==> src/rtl/play_stream_engine_if.sv <==
// Bundle of control, SDRAM-read and audio-stream signals for play_stream_engine.
// play_loop exists only when PLAY_STREAM_LOOP_EN is defined.
interface play_stream_engine_if #(
  parameter int ADDR_W = 23,
  parameter int DATA_W = 32
);
  logic              play_start;
  logic [ADDR_W-1:0] play_select;
  logic              play_pause;
  logic              play_stop;
  logic              play_done;
  logic              play_busy;
  logic              play_read;
  logic [ADDR_W-1:0] play_addr;
  logic [DATA_W-1:0] play_readdata;
  logic              play_sdram_finished;
  logic              play_audio_valid;
  logic [DATA_W-1:0] play_audio_data;
  logic              play_audio_ready;
`ifdef PLAY_STREAM_LOOP_EN
  logic              play_loop;

  modport master (
    input  play_start, play_select, play_pause, play_stop, play_loop,
           play_readdata, play_sdram_finished, play_audio_ready,
    output play_done, play_busy, play_read, play_addr,
           play_audio_valid, play_audio_data
  );

  modport slave (
    output play_start, play_select, play_pause, play_stop, play_loop,
           play_readdata, play_sdram_finished, play_audio_ready,
    input  play_done, play_busy, play_read, play_addr,
           play_audio_valid, play_audio_data
  );
`else
  modport master (
    input  play_start, play_select, play_pause, play_stop,
           play_readdata, play_sdram_finished, play_audio_ready,
    output play_done, play_busy, play_read, play_addr,
           play_audio_valid, play_audio_data
  );

  modport slave (
    output play_start, play_select, play_pause, play_stop,
           play_readdata, play_sdram_finished, play_audio_ready,
    input  play_done, play_busy, play_read, play_addr,
           play_audio_valid, play_audio_data
  );
`endif
endinterface

==> src/rtl/play_stream_engine.sv <==
// Streams a length-prefixed recording from SDRAM through a prefetch FIFO to the
// audio sink. Defining PLAY_STREAM_LOOP_EN adds the play_loop replay input.
module play_stream_engine #(
  parameter int ADDR_W     = 23,
  parameter int DATA_W     = 32,
  parameter int FIFO_DEPTH = 4
) (
  input logic                  i_clk,
  input logic                  i_rst,
  play_stream_engine_if.master bus
);
  localparam int PTR_W = $clog2(FIFO_DEPTH);
  localparam logic [PTR_W:0] FULL_CNT = (PTR_W+1)'(FIFO_DEPTH);

  localparam logic [2:0] IDLE     = 3'd0;
  localparam logic [2:0] READ_LEN = 3'd1;
  localparam logic [2:0] STREAM   = 3'd2;
  localparam logic [2:0] FINISH   = 3'd3;
  localparam logic [2:0] ABORT    = 3'd4;

  logic [2:0]        state;
  logic              hdr_phase;
  logic [ADDR_W-1:0] base;
  logic [ADDR_W-1:0] fetch_ptr;
  logic [ADDR_W-1:0] fetch_left;
  logic [ADDR_W-1:0] remaining;
  logic [ADDR_W-1:0] hdr_len;
  logic [DATA_W-1:0] fifo_mem [FIFO_DEPTH];
  logic [PTR_W-1:0]  wr_ptr;
  logic [PTR_W-1:0]  rd_ptr;
  logic [PTR_W:0]    count;
  logic              read_req;
  logic              read_done;
  logic              outstanding;
  logic              audio_valid;
  logic              push;
  logic              pop;
  logic              flush;
  logic              last_pop;
  logic              loop_req;

`ifdef PLAY_STREAM_LOOP_EN
  assign loop_req = bus.play_loop;
`else
  assign loop_req = 1'b0;
`endif

  // Any set bit above the address field means the length cannot be represented.
  assign hdr_len = (|(bus.play_readdata >> ADDR_W)) ? '1 : bus.play_readdata[ADDR_W-1:0];

  always_comb begin
    read_req = 1'b0;
    case (state)
      READ_LEN, ABORT: read_req = 1'b1;
      STREAM:          read_req = (fetch_left != '0) && (count != FULL_CNT);
      default:         read_req = 1'b0;
    endcase
  end

  assign read_done   = read_req && bus.play_sdram_finished;
  assign outstanding = read_req && !bus.play_sdram_finished;
  assign audio_valid = (state == STREAM) && (count != '0) && !bus.play_pause && !bus.play_stop;
  assign push        = (state == STREAM) && read_done && !bus.play_stop;
  assign pop         = audio_valid && bus.play_audio_ready;
  assign last_pop    = pop && (remaining == ADDR_W'(1));
  assign flush       = bus.play_stop && ((state == READ_LEN) || (state == STREAM));

  assign bus.play_read        = read_req;
  assign bus.play_addr        = read_req ? (hdr_phase ? base : fetch_ptr) : '0;
  assign bus.play_busy        = (state != IDLE);
  assign bus.play_done        = (state == FINISH);
  assign bus.play_audio_valid = audio_valid;
  assign bus.play_audio_data  = (count != '0) ? fifo_mem[rd_ptr] : '0;

  // An outstanding read on stop must still see its strobe, so it detours via ABORT.
  always_ff @(posedge i_clk) begin
    if (i_rst) begin
      state      <= IDLE;
      hdr_phase  <= 1'b0;
      base       <= '0;
      fetch_ptr  <= '0;
      fetch_left <= '0;
      remaining  <= '0;
    end else begin
      case (state)
        IDLE: begin
          if (bus.play_start && !bus.play_stop) begin
            base      <= bus.play_select;
            hdr_phase <= 1'b1;
            state     <= READ_LEN;
          end
        end
        READ_LEN: begin
          if (bus.play_stop) begin
            state <= outstanding ? ABORT : FINISH;
          end else if (read_done) begin
            if (hdr_len == '0) begin
              state <= FINISH;
            end else begin
              hdr_phase  <= 1'b0;
              fetch_ptr  <= base + ADDR_W'(1);
              fetch_left <= hdr_len;
              remaining  <= hdr_len;
              state      <= STREAM;
            end
          end
        end
        STREAM: begin
          if (bus.play_stop) begin
            state <= outstanding ? ABORT : FINISH;
          end else begin
            if (push) begin
              fetch_ptr  <= fetch_ptr + ADDR_W'(1);
              fetch_left <= fetch_left - ADDR_W'(1);
            end
            if (pop) begin
              remaining <= remaining - ADDR_W'(1);
            end
            if (last_pop) begin
              if (loop_req) begin
                hdr_phase <= 1'b1;
                state     <= READ_LEN;
              end else begin
                state <= FINISH;
              end
            end
          end
        end
        ABORT: begin
          if (bus.play_sdram_finished) begin
            state <= FINISH;
          end
        end
        FINISH: state <= IDLE;
        default: state <= IDLE;
      endcase
    end
  end

  always_ff @(posedge i_clk) begin
    if (i_rst || flush) begin
      wr_ptr <= '0;
      rd_ptr <= '0;
      count  <= '0;
    end else begin
      if (push) wr_ptr <= wr_ptr + PTR_W'(1);
      if (pop)  rd_ptr <= rd_ptr + PTR_W'(1);
      case ({push, pop})
        2'b10:   count <= count + (PTR_W+1)'(1);
        2'b01:   count <= count - (PTR_W+1)'(1);
        default: count <= count;
      endcase
    end
  end

  always_ff @(posedge i_clk) begin
    if (push) begin
      fifo_mem[wr_ptr] <= bus.play_readdata;
    end
  end
endmodule
==> src/flat_wrapper.sv <==
// flat-port wrapper written by rule: the top's interface ports become plain ports
module play_stream_engine_flat 
#(
  parameter int ADDR_W     = 23,
  parameter int DATA_W     = 32,
  parameter int FIFO_DEPTH = 4
)
  (i_clk, i_rst, bus_play_start, bus_play_select, bus_play_pause, bus_play_stop, bus_play_readdata, bus_play_sdram_finished, bus_play_audio_ready, bus_play_done, bus_play_busy, bus_play_read, bus_play_addr, bus_play_audio_valid, bus_play_audio_data);
  play_stream_engine_if #(.ADDR_W(ADDR_W), .DATA_W(DATA_W)) bus_i ();
  input logic i_clk;
  input logic i_rst;
  input wire logic [$bits(bus_i.play_start)-1:0] bus_play_start;
  input wire logic [$bits(bus_i.play_select)-1:0] bus_play_select;
  input wire logic [$bits(bus_i.play_pause)-1:0] bus_play_pause;
  input wire logic [$bits(bus_i.play_stop)-1:0] bus_play_stop;
  input wire logic [$bits(bus_i.play_readdata)-1:0] bus_play_readdata;
  input wire logic [$bits(bus_i.play_sdram_finished)-1:0] bus_play_sdram_finished;
  input wire logic [$bits(bus_i.play_audio_ready)-1:0] bus_play_audio_ready;
  output wire logic [$bits(bus_i.play_done)-1:0] bus_play_done;
  output wire logic [$bits(bus_i.play_busy)-1:0] bus_play_busy;
  output wire logic [$bits(bus_i.play_read)-1:0] bus_play_read;
  output wire logic [$bits(bus_i.play_addr)-1:0] bus_play_addr;
  output wire logic [$bits(bus_i.play_audio_valid)-1:0] bus_play_audio_valid;
  output wire logic [$bits(bus_i.play_audio_data)-1:0] bus_play_audio_data;
  assign bus_i.play_start = bus_play_start;
  assign bus_i.play_select = bus_play_select;
  assign bus_i.play_pause = bus_play_pause;
  assign bus_i.play_stop = bus_play_stop;
  assign bus_i.play_readdata = bus_play_readdata;
  assign bus_i.play_sdram_finished = bus_play_sdram_finished;
  assign bus_i.play_audio_ready = bus_play_audio_ready;
  assign bus_play_done = bus_i.play_done;
  assign bus_play_busy = bus_i.play_busy;
  assign bus_play_read = bus_i.play_read;
  assign bus_play_addr = bus_i.play_addr;
  assign bus_play_audio_valid = bus_i.play_audio_valid;
  assign bus_play_audio_data = bus_i.play_audio_data;
  play_stream_engine #(.ADDR_W(ADDR_W), .DATA_W(DATA_W), .FIFO_DEPTH(FIFO_DEPTH)) u_core (.i_clk(i_clk), .i_rst(i_rst), .bus(bus_i));
endmodule
==> config.mk <==
export PLATFORM = asap7
export DESIGN_NAME = play_stream_engine_flat
export DESIGN_NICKNAME = d
export VERILOG_FILES = /design/src/rtl/play_stream_engine_if.sv /design/src/rtl/play_stream_engine.sv /design/src/flat_wrapper.sv
export SDC_FILE = /design/constraint.sdc
export NUM_CORES = 1
export LEC_CHECK = 0
export ABC_CLOCK_PERIOD_IN_PS = 380
export BUFFER_PORTS_ARGS = -buffer_cell BUFx4_ASAP7_75t_R
export CAP_MARGIN = 20
export CORE_ASPECT_RATIO = 0.5
export CORE_UTILIZATION = 46
export CORNER = TC
export CTS_CLUSTER_DIAMETER = 15
export DETAILED_ROUTE_END_ITERATION = 7
export MAX_ROUTING_LAYER = M5
export PLACE_DENSITY = 0.67
export SYNTH_ARGS = -nofsm -noshare
export SYNTH_HDL_FRONTEND = slang
export SYNTH_SLANG_ARGS = --single-unit
==> constraint.sdc <==
# times in ps, capacitances in fF
create_clock -name i_clk -period 380 [get_ports i_clk]
set_input_delay 38 -clock i_clk [delete_from_list [all_inputs] [get_ports i_clk]]
set_output_delay 38 -clock i_clk [all_outputs]
set_load 3 [all_outputs]
==> asap7_excerpts/config.mk <==
# Some lines of asap7/config.mk
# The design's config.mk overrides what is set with ?=.
export DONT_USE_CELLS          = *x1p*_ASAP7* *xp*_ASAP7*
export DONT_USE_CELLS          += SDF* ICG*
export IO_PLACER_H             ?= M4
export IO_PLACER_V             ?= M5
export MIN_ROUTING_LAYER       ?= M2
export MIN_CLK_ROUTING_LAYER   ?= M4
export MAX_ROUTING_LAYER       ?= M7
==> asap7_excerpts/tech.lef <==
# Some lines of asap7/lef/asap7_tech_1x_201209.lef
LAYER M1
  TYPE ROUTING ;
  DIRECTION VERTICAL ;
  PITCH 0.036 ;
  WIDTH 0.018 ;
END M1
LAYER M2
  TYPE ROUTING ;
  DIRECTION HORIZONTAL ;
  WIDTH 0.018 ;
  PITCH 0.045 0.036 ;
END M2
LAYER M3
  TYPE ROUTING ;
  DIRECTION VERTICAL ;
  PITCH 0.036 ;
  WIDTH 0.018 ;
END M3
LAYER M4
  TYPE ROUTING ;
  DIRECTION HORIZONTAL ;
  PITCH 0.048 ;
  WIDTH 0.024 ;
END M4
LAYER M5
  TYPE ROUTING ;
  DIRECTION VERTICAL ;
  PITCH 0.048 ;
  WIDTH 0.024 ;
END M5
LAYER M6
  TYPE ROUTING ;
  DIRECTION HORIZONTAL ;
  PITCH 0.064 ;
  WIDTH 0.032 ;
END M6
LAYER M7
  TYPE ROUTING ;
  DIRECTION VERTICAL ;
  PITCH 0.064 ;
  WIDTH 0.032 ;
  TYPE ROUTING ;
  DIRECTION VERTICAL ;
END M7
# Some lines of asap7/lef/asap7sc7p5t_28_R_1x_220121a.lef
SITE asap7sc7p5t
  CLASS CORE ;
  SIZE 0.054 BY 0.270 ;
END asap7sc7p5t
==> asap7_excerpts/setRC.tcl <==
# Some lines of asap7/setRC.tcl
# kohm/um and fF/um, for estimates until the routed wires are extracted.
set_layer_rc -layer M2 -resistance 4.62311E-02 -capacitance 1.84542E-01
set_layer_rc -layer M3 -resistance 3.63251E-02 -capacitance 1.53955E-01
set_layer_rc -layer M4 -resistance 2.03083E-02 -capacitance 1.89434E-01
set_layer_rc -layer M5 -resistance 1.93005E-02 -capacitance 1.71593E-01
set_layer_rc -layer M6 -resistance 1.18619E-02 -capacitance 1.76146E-01
set_layer_rc -layer M7 -resistance 1.25311E-02 -capacitance 1.47030E-01
set_wire_rc -signal -resistance 3.23151E-02 -capacitance 1.73323E-01
set_wire_rc -clock -resistance 5.13971E-02 -capacitance 1.44549E-01
==> asap7_excerpts/cells.lib <==
/* Excerpt of the cell library that the flow read, with its values unchanged. It holds, for a
   selection of cell families, the type with the most total area after synthesis. It also covers
   part of the worst setup path after layout. Some of that path's arcs have their delay table, with
   only the index points near the path's slews and loads. Where several tables fit an arc's edges,
   the slowest sets its delay; tables that set no delay on this path are left out. The other tables
   are samples, cut to their first index points. All files have the units and conditions of the
   first. Other cells, attributes and tables are omitted. */
/* asap7/lib/NLDM/asap7sc7p5t_AO_RVT_TT_nldm_211120.lib.gz */
library (asap7sc7p5t_AO_RVT_TT_nldm_211120) {
  delay_model : table_lookup;
  capacitive_load_unit (1,ff);
  leakage_power_unit : "1pW";
  time_unit : "1ps";
  voltage_unit : "1V";
  nom_temperature : 25;
  nom_voltage : 0.7;
  operating_conditions (PVT_0P7V_25C) {
    process : 1;
    temperature : 25;
    voltage : 0.7;
  }
  cell (AO21x1_ASAP7_75t_R) {
    area : 0.08748;
    leakage_power () {
      value : 121.333;
    }
    pin (Y) {
      direction : output;
      function : "(A1 * A2) + (B)";
    }
    pin (A1) {
      direction : input;
      capacitance : 0.556025;
    }
    pin (A2) {
      direction : input;
      capacitance : 0.57002;
    }
    pin (B) {
      direction : input;
      capacitance : 0.570737;
    }
  }
}
/* asap7/lib/NLDM/asap7sc7p5t_INVBUF_RVT_TT_nldm_220122.lib.gz */
library (asap7sc7p5t_INVBUF_RVT_TT_nldm_211120) {
  lu_table_template (delay_template_7x7_x1) {
    variable_1 : input_net_transition;
    variable_2 : total_output_net_capacitance;
  }
  cell (BUFx6f_ASAP7_75t_R) {
    area : 0.1458;
    pin (Y) {
      direction : output;
      function : "A";
      timing () {
        related_pin : "A";
        timing_sense : positive_unate;
        timing_type : combinational;
        cell_fall (delay_template_7x7_x1) {
          index_1 ("5, 10, 20, 40");
          index_2 ("2.88, 5.76, 11.52");
          values ( \
            "15.8558, 18.1043, 21.8641", \
            "17.6858, 19.9362, 23.7036", \
            "21.2604, 23.4789, 27.2467", \
            "27.2737, 29.6023, 33.501" \
          );
        }
      }
    }
    pin (A) {
      direction : input;
      capacitance : 1.20287;
    }
  }
  cell (INVx3_ASAP7_75t_R) {
    area : 0.0729;
    pin (Y) {
      direction : output;
      function : "!A";
      timing () {
        related_pin : "A";
        timing_sense : negative_unate;
        timing_type : combinational;
        cell_fall (delay_template_7x7_x1) {
          index_1 ("5, 10, 20");
          index_2 ("1.44, 2.88, 5.76");
          values ( \
            "5.02483, 6.60537, 9.76791", \
            "6.43062, 8.34563, 11.4836", \
            "8.38607, 10.9878, 14.9703" \
          );
        }
      }
    }
    pin (A) {
      direction : input;
      capacitance : 1.76686;
    }
  }
}
/* asap7/lib/NLDM/asap7sc7p5t_OA_RVT_TT_nldm_211120.lib.gz */
library (asap7sc7p5t_OA_RVT_TT_nldm_211120) {
  lu_table_template (delay_template_7x7_x1) {
    variable_1 : input_net_transition;
    variable_2 : total_output_net_capacitance;
  }
  cell (OA211x2_ASAP7_75t_R) {
    area : 0.11664;
    leakage_power () {
      value : 158.446;
    }
    pin (Y) {
      direction : output;
      function : "(A1 * B * C) + (A2 * B * C)";
      timing () {
        related_pin : "B";
        timing_sense : positive_unate;
        timing_type : combinational;
        when : "(A1 * A2 * C)";
        cell_fall (delay_template_7x7_x1) {
          index_1 ("5, 10, 20");
          index_2 ("1.44, 2.88");
          values ( \
            "35.09, 39.0991", \
            "36.8354, 40.8781", \
            "40.1358, 44.159" \
          );
        }
      }
    }
    pin (A1) {
      direction : input;
      capacitance : 0.488092;
    }
    pin (A2) {
      direction : input;
      capacitance : 0.516908;
    }
    pin (B) {
      direction : input;
      capacitance : 0.393812;
    }
    pin (C) {
      direction : input;
      capacitance : 0.404454;
    }
  }
}
/* asap7/lib/NLDM/asap7sc7p5t_SEQ_RVT_TT_nldm_220123.lib */
library (asap7sc7p5t_SEQ_RVT_TT_nldm_220123) {
  lu_table_template (delay_template_7x7) {
    variable_1 : input_net_transition;
    variable_2 : total_output_net_capacitance;
  }
  power_lut_template (passive_power_template_7x1) {
    variable_1 : input_transition_time;
  }
  cell (DFFHQNx1_ASAP7_75t_R) {
    area : 0.2916;
    leakage_power () {
      value : 229.737;
    }
    pin (QN) {
      direction : output;
      function : "IQN";
      timing () {
        related_pin : "CLK";
        timing_sense : non_unate;
        timing_type : rising_edge;
        cell_rise (delay_template_7x7) {
          index_1 ("10, 20, 40");
          index_2 ("0.72, 1.44, 2.88");
          values ( \
            "48.6113, 53.4897, 61.4278", \
            "51.8696, 56.7494, 64.6866", \
            "57.2704, 62.1524, 70.0953" \
          );
        }
      }
    }
    pin (CLK) {
      direction : input;
      capacitance : 0.474736;
      internal_power () {
        when : "(!D * !QN)";
        fall_power (passive_power_template_7x1) {
          index_1 ("5, 10, 20");
          values ( \
            "0.573837, 0.570405, 0.564506" \
          );
        }
      }
    }
    pin (D) {
      direction : input;
      capacitance : 0.558822;
    }
    ff (IQN,IQNN) {
      clocked_on : "CLK";
      next_state : "!D";
    }
  }
}
/* asap7/lib/NLDM/asap7sc7p5t_SIMPLE_RVT_TT_nldm_211120.lib.gz */
library (asap7sc7p5t_SIMPLE_RVT_TT_nldm_211120) {
  lu_table_template (delay_template_7x7_x1) {
    variable_1 : input_net_transition;
    variable_2 : total_output_net_capacitance;
  }
  cell (AND4x1_ASAP7_75t_R) {
    area : 0.10206;
    pin (Y) {
      direction : output;
      function : "(A * B * C * D)";
      timing () {
        related_pin : "C";
        timing_sense : positive_unate;
        timing_type : combinational;
        cell_rise (delay_template_7x7_x1) {
          index_1 ("10, 20, 40");
          index_2 ("0.72, 1.44");
          values ( \
            "30.149, 34.2981", \
            "31.9729, 36.1195", \
            "35.315, 39.5005" \
          );
        }
      }
    }
    pin (A) {
      direction : input;
      capacitance : 0.59462;
    }
    pin (B) {
      direction : input;
      capacitance : 0.552521;
    }
    pin (C) {
      direction : input;
      capacitance : 0.549304;
    }
    pin (D) {
      direction : input;
      capacitance : 0.567779;
    }
  }
  cell (AND5x2_ASAP7_75t_R) {
    area : 0.2916;
    pin (Y) {
      direction : output;
      function : "(A * B * C * D * E)";
      timing () {
        related_pin : "C";
        timing_sense : positive_unate;
        timing_type : combinational;
        cell_rise (delay_template_7x7_x1) {
          index_1 ("20, 40");
          index_2 ("5.76, 11.52, 23.04");
          values ( \
            "51.1995, 64.3256, 88.0872", \
            "55.0268, 68.1517, 91.9185" \
          );
        }
      }
    }
    pin (A) {
      direction : input;
      capacitance : 0.997415;
    }
    pin (B) {
      direction : input;
      capacitance : 0.948971;
    }
    pin (C) {
      direction : input;
      capacitance : 0.977818;
    }
    pin (D) {
      direction : input;
      capacitance : 0.947618;
    }
    pin (E) {
      direction : input;
      capacitance : 0.934934;
    }
  }
  cell (NAND2x1_ASAP7_75t_R) {
    area : 0.08748;
    leakage_power () {
      value : 91.2355;
    }
    pin (Y) {
      direction : output;
      function : "(!A) + (!B)";
    }
    pin (A) {
      direction : input;
      capacitance : 0.990183;
    }
    pin (B) {
      direction : input;
      capacitance : 0.990331;
    }
  }
}
Word-level counts from Yosys, hierarchy flattened
Memory sizes are Yosys's and may differ from the RTL's. A register that Yosys moved wholly into a read port is not among the register bits.
Cells that the tools add are included.
{ "classes": {"eq_ne": 18, "add_sub_neg": 8, "muxes": 39, "n_reduce_logical": 32} }
{ "ops": {"columns": ["op", "count"], "rows": [
  ["$mux 23", 15],
  ["$pmux 23 s2", 3],
  ["$add 23x1->23 const B", 2],
  ["$sub 23x1->23 const B", 2],
  ["$mux 32", 1],
  ["$eq 23x1->1 const B", 1],
  ["$logic_not 23->1", 1],
  ["$reduce_bool 23->1", 1],
  ["$mux 3", 7],
  ["$logic_and 1x1->1", 12],
  ["$pmux 3 s4", 1],
  ["$reduce_and 6->1", 2],
  ["$reduce_or 9->1", 1],
  ["$ne 2x1->1 const B", 4],
  ["$ne 2x2->1 const B", 4],
  ["$mux 1", 7],
  ["$eq 3x2->1 const B", 2],
  ["$ne 3x2->1 const B", 2],
  ["$pmux 3 s2", 1],
  ["$reduce_bool 2->1", 3],
  ["$reduce_bool 3->1", 2],
  ["$reduce_and 5->1", 1],
  ["$add 2x1->2 const B", 2],
  ["$mux 2", 2],
  ["14 further kinds", 18]
]} }
{ "word_totals": {"mem_bits_rw": 128, "n_memories": 1, "out_inout_bits": 59, "wordCells": 107, "ff_bits": 103, "in_bits": 62} }
{ "mem_list": {"columns": ["name", "words", "width", "rd", "rd_ports_with_merged_regs", "write_ports", "line", "source"], "rows": [
  ["u_core.fifo_mem", 4, 32, 1, 1, 1, "play_stream_engine.sv:28", "logic [DATA_W-1:0] fifo_mem [FIFO_DEPTH];"]
]} }

Logic depth before layout (Yosys ltp)
{ "logic_depth": {"word_depth": 9, "depth_mapped": 11, "depth_no_buf": 8} }

Worst setup path after synthesis
No wires, ideal clock.
{ "synth_path": {"path_type": "reg2reg", "from": "reg u_core.fetch_left[3]", "to": "reg u_core.fetch_ptr[11]", "path_buffers": 1, "setup_time_ps": 17.9, "arrival_ps": 364.7, "stages_incl_launch_ff": 9, "t_required_ps": 362.1, "slack_ps": -2.7, "synth_period_minus_slack_ps": 382.7, "cell_sequence": "DFFHQNx1 -> AND5x2 -> AND4x2 -> AND4x1 -> AOI221x1 -> BUFx3 -> OA211x2 -> OAI22x1 -> OA21x2"} }
{ "synth_between": {"elab_chain_len": 8, "elab_cells_between_ends": 9, "classes_between": "2 x eq/ne; 1 x mux; 6 x reduce/logical"} }
{ "synth_rtl": {"columns": ["element", "line", "source"], "rows": [
  ["start: declaration", "play_stream_engine.sv:25", "logic [ADDR_W-1:0] fetch_left;"],
  ["start signal: assignment", "play_stream_engine.sv:102", "fetch_left <= hdr_len;"],
  ["start signal: assignment", "play_stream_engine.sv:114", "fetch_left <= fetch_left - ADDR_W'(1);"],
  ["$reduce_bool 23->1 (*)", "play_stream_engine.sv:55", "STREAM: read_req = (fetch_left != '0) && (count != FULL_CNT);"],
  ["$logic_and 1x1->1 (*)", "play_stream_engine.sv:55", null],
  ["$pmux 1 s2 (*)", "play_stream_engine.sv:53", "case (state)"],
  ["$logic_and 1x1->1 (*)", "play_stream_engine.sv:60", "assign read_done = read_req && bus.play_sdram_finished;"],
  ["$logic_and 1x1->1 (2 in series)", "play_stream_engine.sv:63", "assign push = (state == STREAM) && read_done && !bus.play_stop;"],
  ["$ne 2x1->1 (no line)", null, null],
  ["$reduce_and 6->1 (no line) (*)", null, null],
  ["end signal: assignment", "play_stream_engine.sv:101", "fetch_ptr <= base + ADDR_W'(1);"],
  ["end signal: assignment", "play_stream_engine.sv:113", "fetch_ptr <= fetch_ptr + ADDR_W'(1);"],
  ["end: declaration", "play_stream_engine.sv:24", "logic [ADDR_W-1:0] fetch_ptr;"]
]} }
Mark *: on every way between the ends. The rest lies on a longest branch, timed or not.
A chain may end at the register's enable or synchronous reset.

Worst setup path after layout
{ "layout_path": {"from": "reg u_core.fetch_left[2]", "to": "out bus_play_addr[12]"} }
{ "layout_between": {"elab_chain_len": 4} }
{ "layout_rtl": {"columns": ["element", "line", "source"], "rows": [
  ["$reduce_bool 23->1", "play_stream_engine.sv:55", null],
  ["$logic_and 1x1->1", "play_stream_engine.sv:55", null],
  ["$pmux 1 s2", "play_stream_engine.sv:53", null],
  ["$mux 23", "play_stream_engine.sv:69", "assign bus.play_addr = read_req ? (hdr_phase ? base : fetch_ptr) : '0;"],
  ["end: declaration", "flat_wrapper.sv:22", "output wire logic [$bits(bus_i.play_addr)-1:0] bus_play_addr;"]
]} }
Every way passes these cells.

Cells and area after synthesis, for the excerpt's cell types
{ "synth_cells_by_type": {"columns": ["lib_cell", "count", "total_area_um2"], "rows": [
  ["DFFHQNx1", 233, 67.943],
  ["AO21x1", 230, 20.120],
  ["OA211x2", 145, 16.913],
  ["NAND2x1", 127, 11.110],
  ["AND4x1", 41, 4.184],
  ["BUFx6f", 11, 1.604],
  ["AND5x2", 1, 0.292],
  ["types not in the excerpt (32)", 759, 69.036],
  ["total", 1547, 191.202]
]} }

Slew, load and delay along the final worst setup path
With extracted wires. A load is pins plus wire; the timer also models wire resistance, so a delay can differ from the table's value at that load.
{ "layout_path_start": {"path_type": "reg2out", "launch_clock_arrival_ps": 84.0} }
{ "layout_arcs": {"columns": ["lib_cell", "arc", "edge_in_out", "wire_delay_in_ps", "input_slew_ps", "load_cap_fF", "arc_delay_ps"], "rows": [
  ["DFFHQNx1", "CLK to QN", "rise to rise", 0.0, 17.9, 1.77, 57.8],
  ["AND5x2", "C to Y", "rise to rise", 0.1, 27.7, 1.62, 43.2],
  ["AND4x2", "D to Y", "rise to rise", 0.2, 17.4, 2.57, 41.6],
  ["AND4x1", "C to Y", "rise to rise", 0.4, 22.2, 0.82, 32.9],
  ["OA21x2", "A2 to Y", "rise to rise", 0.1, 15.7, 2.95, 27.4],
  ["INVx3", "A to Y", "rise to fall", 0.5, 19.2, 5.50, 13.9],
  ["BUFx6f", "A to Y", "fall to fall", 0.1, 17.5, 6.45, 22.1],
  ["OA211x2", "B to Y", "fall to fall", 1.9, 14.5, 2.04, 39.8],
  ["BUFx6f", "A to Y", "fall to fall", 0.4, 17.8, 3.20, 20.6]
]} }
{ "layout_path_end": {"arrival_ps": 387.4, "t_required_ps": 342.0, "slack_ps": -45.4} }

==> results by group <==
Cells and area
  – Filler instances: 2109
  – P&R area growth vs syn: 15.18%
  – NumNets Final: 1791
  – Inserted Diodes: 0
  – Share of cells above drive strength 1: 36.81%

Drt
  – Avg Vias per Cell: approximately 8.0
  – Post-DRT Antenna Nets: 0
  – Post-DR wirelength/cell: 2.472 um
  – Drt drc: 0
  – Detailed Route Iter0 Violations: roughly 340
  – Via count: approximately 15000
  – Final wirelength: between 4000 and 5000 um
  – Total iterations of the first detailed-routing run: 4

GRT
  – M2 Track Usage GR: 24.87%
  – Vias in the first global route: 13780
  – M3 Resource Use GR: 22.53%
  – First-pass GRT wire length: 7030 um
  – Tot GR Track Use: 13.71%
  – Largest net degree at the start of global routing: 43
  – GR Overflow Total: 0
  – M4 Use GR: 1.769%
  – Busiest grt layer: M2

Clocking
  – CTS root buffer: BUFx8
  – CTS buffer count: 14
  – CTS H-tree lvls: 1
  – Clk slew on worst S/H paths: 18 ps
  – Insertion delay to the later sink of the worst-skew pair: 84 ps
  – Maximum clock path buffer count: 3
  – Sink Count: 233
  – CTS tree: done

Critical path
  – Critical path type: reg2out
  – CP max stage cell: DFFHQNx1
  – Crit Path Max Fanout: 7
  – Critical Path RT: 342 ps
  – Reg2reg end: u_core.fifo_mem[1][6]$_DFFE_PP_
  – CP endpoint kind: primary output
  – Worst path arrival time: slightly below 400 ps
  – Setup crit start kind: flip-flop
  – Largest stage delay, worst path: 58 ps
  – Reg2Reg Setup Slack: -0.07 ps
  – Crit path top cell by count: BUFx6f
  – Worst flop-to-flop path startpoint: u_core.fetch_left[2]$_SDFFE_PP0P_
  – Critical Path, Cell by Cell: AND5x2 -> AND4x2 -> AND4x1 -> OA21x2 -> INVx3 -> BUFx6f -> OA211x2 -> BUFx6f
  – Cells on worst reg2reg path: 10

Power and ir drop
  – Pwr Total: 0.002582 W
  – Leak pwr: 241.2 nW
  – NetSw: 0.0008676 W
  – Clock power frac: 21.7%
  – Comb power frac: 40.1%
  – Sequential power share: approximately two fifths
  – Maximum vdd ir drop: 4517 uV
  – Int Power: ~0.0017 W
  – Cell area power density: between 10000 and 15000 mW/mm^2
  – Sw Ratio: 33.60%

Floorplanning
  – # IOs: 121
  – Starting density of the core: 46.42%
  – Die area: 506.1 sq um
  – Rows: 53
  – Die width: 30.83 um
  – Chip height: 16.42 um
  – CORE AREA: between 400 and 500 sq um

Worst hold path
  – Hold crit path type: in2reg
  – Worst min-delay path startpoint: bus_play_readdata[29]
  – Hold EP: u_core.fifo_mem[1][29]$_DFFE_PP_
  – Hold Path Cell Cnt: 3

Place
  – IO buf count: 120
  – GPL Wtd Cong: around 0.63
  – Place WS: -7.925 ps
  – Post-DP HPWL: 3105 um

Run status
  – Violations in the final reports: negative setup slack
  – Status: finished with violations

Timing
  – RSZ-0062 raised after global routing: yes
  – Finish-stage setup viols: 28
  – Slew HR: 46.60%
  – Setup WS post-layout: -45.45 ps
  – Setup_tns: -1019 ps
  – Final hold vios: 0
  – Fmax: 2350 MHz
  – Final period util: 112.0%
  – Clock period minus worst slack: 425.4 ps
  – Final Skew: 7.930 ps
  – Worst slew pin tran: 170.9 ps
  – Slew Limit Fails: 0

Synthesis
  – Cell area after synthesis: 191.2 sq um
  – Sequential share of the synthesized area: between 30% and 40%
  – FF+latch count, synth: around 230
  – Synth Instances: 1547
  – Total nets after synthesis: roughly 1600
  – Post-synthesis cell type count: 39
  – Warnings from Yosys: 1
  – Syn avg cell area: 0.1236 sq um

Flow run
  – Max-cap viol count: 0
## cell usage after synthesis
cell      number  share of area [%]
DFFHQNx1     233                 36
AO21x1       230                 11
OA211x2      145                8.8
INVx1        138                3.2
NAND2x1      127                5.8
NOR2x1       124                5.7
BUFx2         91                3.5
OA21x2        85                4.5
AND3x1        50                2.3
AND4x1        41                2.2
OR3x1         37                1.7
AOI21x1       35                2.1
AND2x2        33                1.5
OAI21x1       21                1.3
XNOR2x2       17                1.4
OR2x2         15               0.69
OR4x1         15               0.80
BUFx3         12               0.55
OR5x1         12               0.73
BUFx6f        11               0.84
AO32x1        10               0.61
AOI221x1      10                1.1
AND5x1         7               0.43
BUFx12f        7               0.96
OAI22x1        7               0.53
AO221x1        6               0.46
AO21x2         5               0.27
OA31x2         5               0.57
NOR3x1         4               0.34
NAND3x1        3               0.25
XOR2x2         3               0.25
AND2x4         1              0.076
AND4x2         1              0.061
AND5x2         1               0.15
AO22x1         1              0.069
BUFx4f         1              0.061
BUFx5          1              0.061
INVx2          1              0.031
NAND2x2        1              0.076
## layout make-up
class,instances,area [sq um],area share [%]
Clock buffer,21,5.249,2.383
Clock inverter,2,0.5249,0.2383
Inverter,139,6.138,2.787
Multi-Input combinational cell,1054,106.5,48.37
Sequential cell,233,67.99,30.87
Tap cell,133,3.878,1.761
Timing Repair Buffer,287,29.93,13.59
## sequential cells by signal, summed over array words and instances, names as in the netlist, named ones only
| name | count |
|---|---|
| u_core.base | 23 |
| u_core.remaining | 23 |
| u_core.wr_ptr | 2 |
| u_core.state | 3 |
| u_core.fifo_mem | 128 |
| u_core.rd_ptr | 2 |
| u_core.hdr_phase | 1 |
| u_core.fetch_left | 23 |
| u_core.count | 3 |
| u_core.fetch_ptr | 23 |
## per-stage QoR
step / util [%] / instances / cell area, sq um / hold WS [ps]
floorplan: - / 1547 / 191.4 / 46.20
global placement: 50.08 / 1777 / 206.3 / 63.25
detailed placement: 50.08 / 1777 / 206.3 / 63.69
CTS: 52.75 / 1853 / 217.3 / 0.5833
global route: 53.47 / 1869 / 220.2 / 0.1328
finish: 53.47 / 1869 / 220.2 / 3.462
## critical path, delay by kind of cell (launching register included)
kind	cells	cell delay [ps]
AND/OR/NAND/NOR	3	118
AO/OA/AOI/OAI	2	67
flip-flops	1	58
buffers and inverters	3	57
## power groups by stage
stage	registers (W)	clock network (W)	logic (W)
after floorplan	0.000996	0	0.000808
after global placement	0.00101	0	0.000964
after detailed placement	0.00101	0	0.000973
after CTS	0.000986	0.000564	0.00102
after global routing	0.000990	0.000584	0.00108
final	0.000985	0.000561	0.00104
## cell usage in the layout, fill, tap and decap left out, types with 49 or more instances in the layout
cell | Yosys | routed
AND3x1 | 50 | 49
AO21x1 | 230 | 230
BUFx3 | 12 | 89
BUFx4 | 0 | 98
DFFHQNx1 | 233 | 231
INVx1 | 138 | 136
NAND2x1 | 127 | 128
NOR2x1 | 124 | 118
OA211x2 | 145 | 145
OA21x2 | 85 | 85
## worst max-delay path by stage
stage	start	end	slack [ps]	cells past startpoint
after floorplan	u_core.fetch_left[3]$_SDFFE_PP0P_	u_core.fetch_ptr[11]$_SDFFE_PP0P_	-1	8
after global placement	bus_play_readdata[26]	u_core.fetch_left[21]$_SDFFE_PP0P_	-4	9
after detailed placement	bus_play_readdata[26]	u_core.fetch_left[22]$_SDFFE_PP0P_	-8	9
after CTS	u_core.fetch_left[3]$_SDFFE_PP0P_	bus_play_addr[17]	-50	8
after global routing	u_core.fetch_left[14]$_SDFFE_PP0P_	bus_play_addr[22]	-59	8
final	u_core.fetch_left[2]$_SDFFE_PP0P_	bus_play_addr[12]	-45	8
## layer usage
metal	vias to the layer above	part of all wire (%)	wire, um
M1	5788	-	-
M5	0	2.7	126
M6	0	0	0
M2	8244	40	1844
M3	878	49	2262
M4	128	8.4	386
M7	-	0	0
## cell families after synthesis
group	share of synthesized area, %
compound gates	30.90
simple gates	22.76
buf+inv	9.128
flops	35.53
xor+xnor	1.678
## timing repair
item / CTS / global route
hold buffers: 40 / 3
setup buffers: 11 / 9
hold endpoints to repair: 81 / 4
gates cloned: 2 / 4
resized for setup: 50 / 41
setup endpoints to repair: 50 / 177
pin swaps: 5 / 9
(Power assumes the default switching activity.)
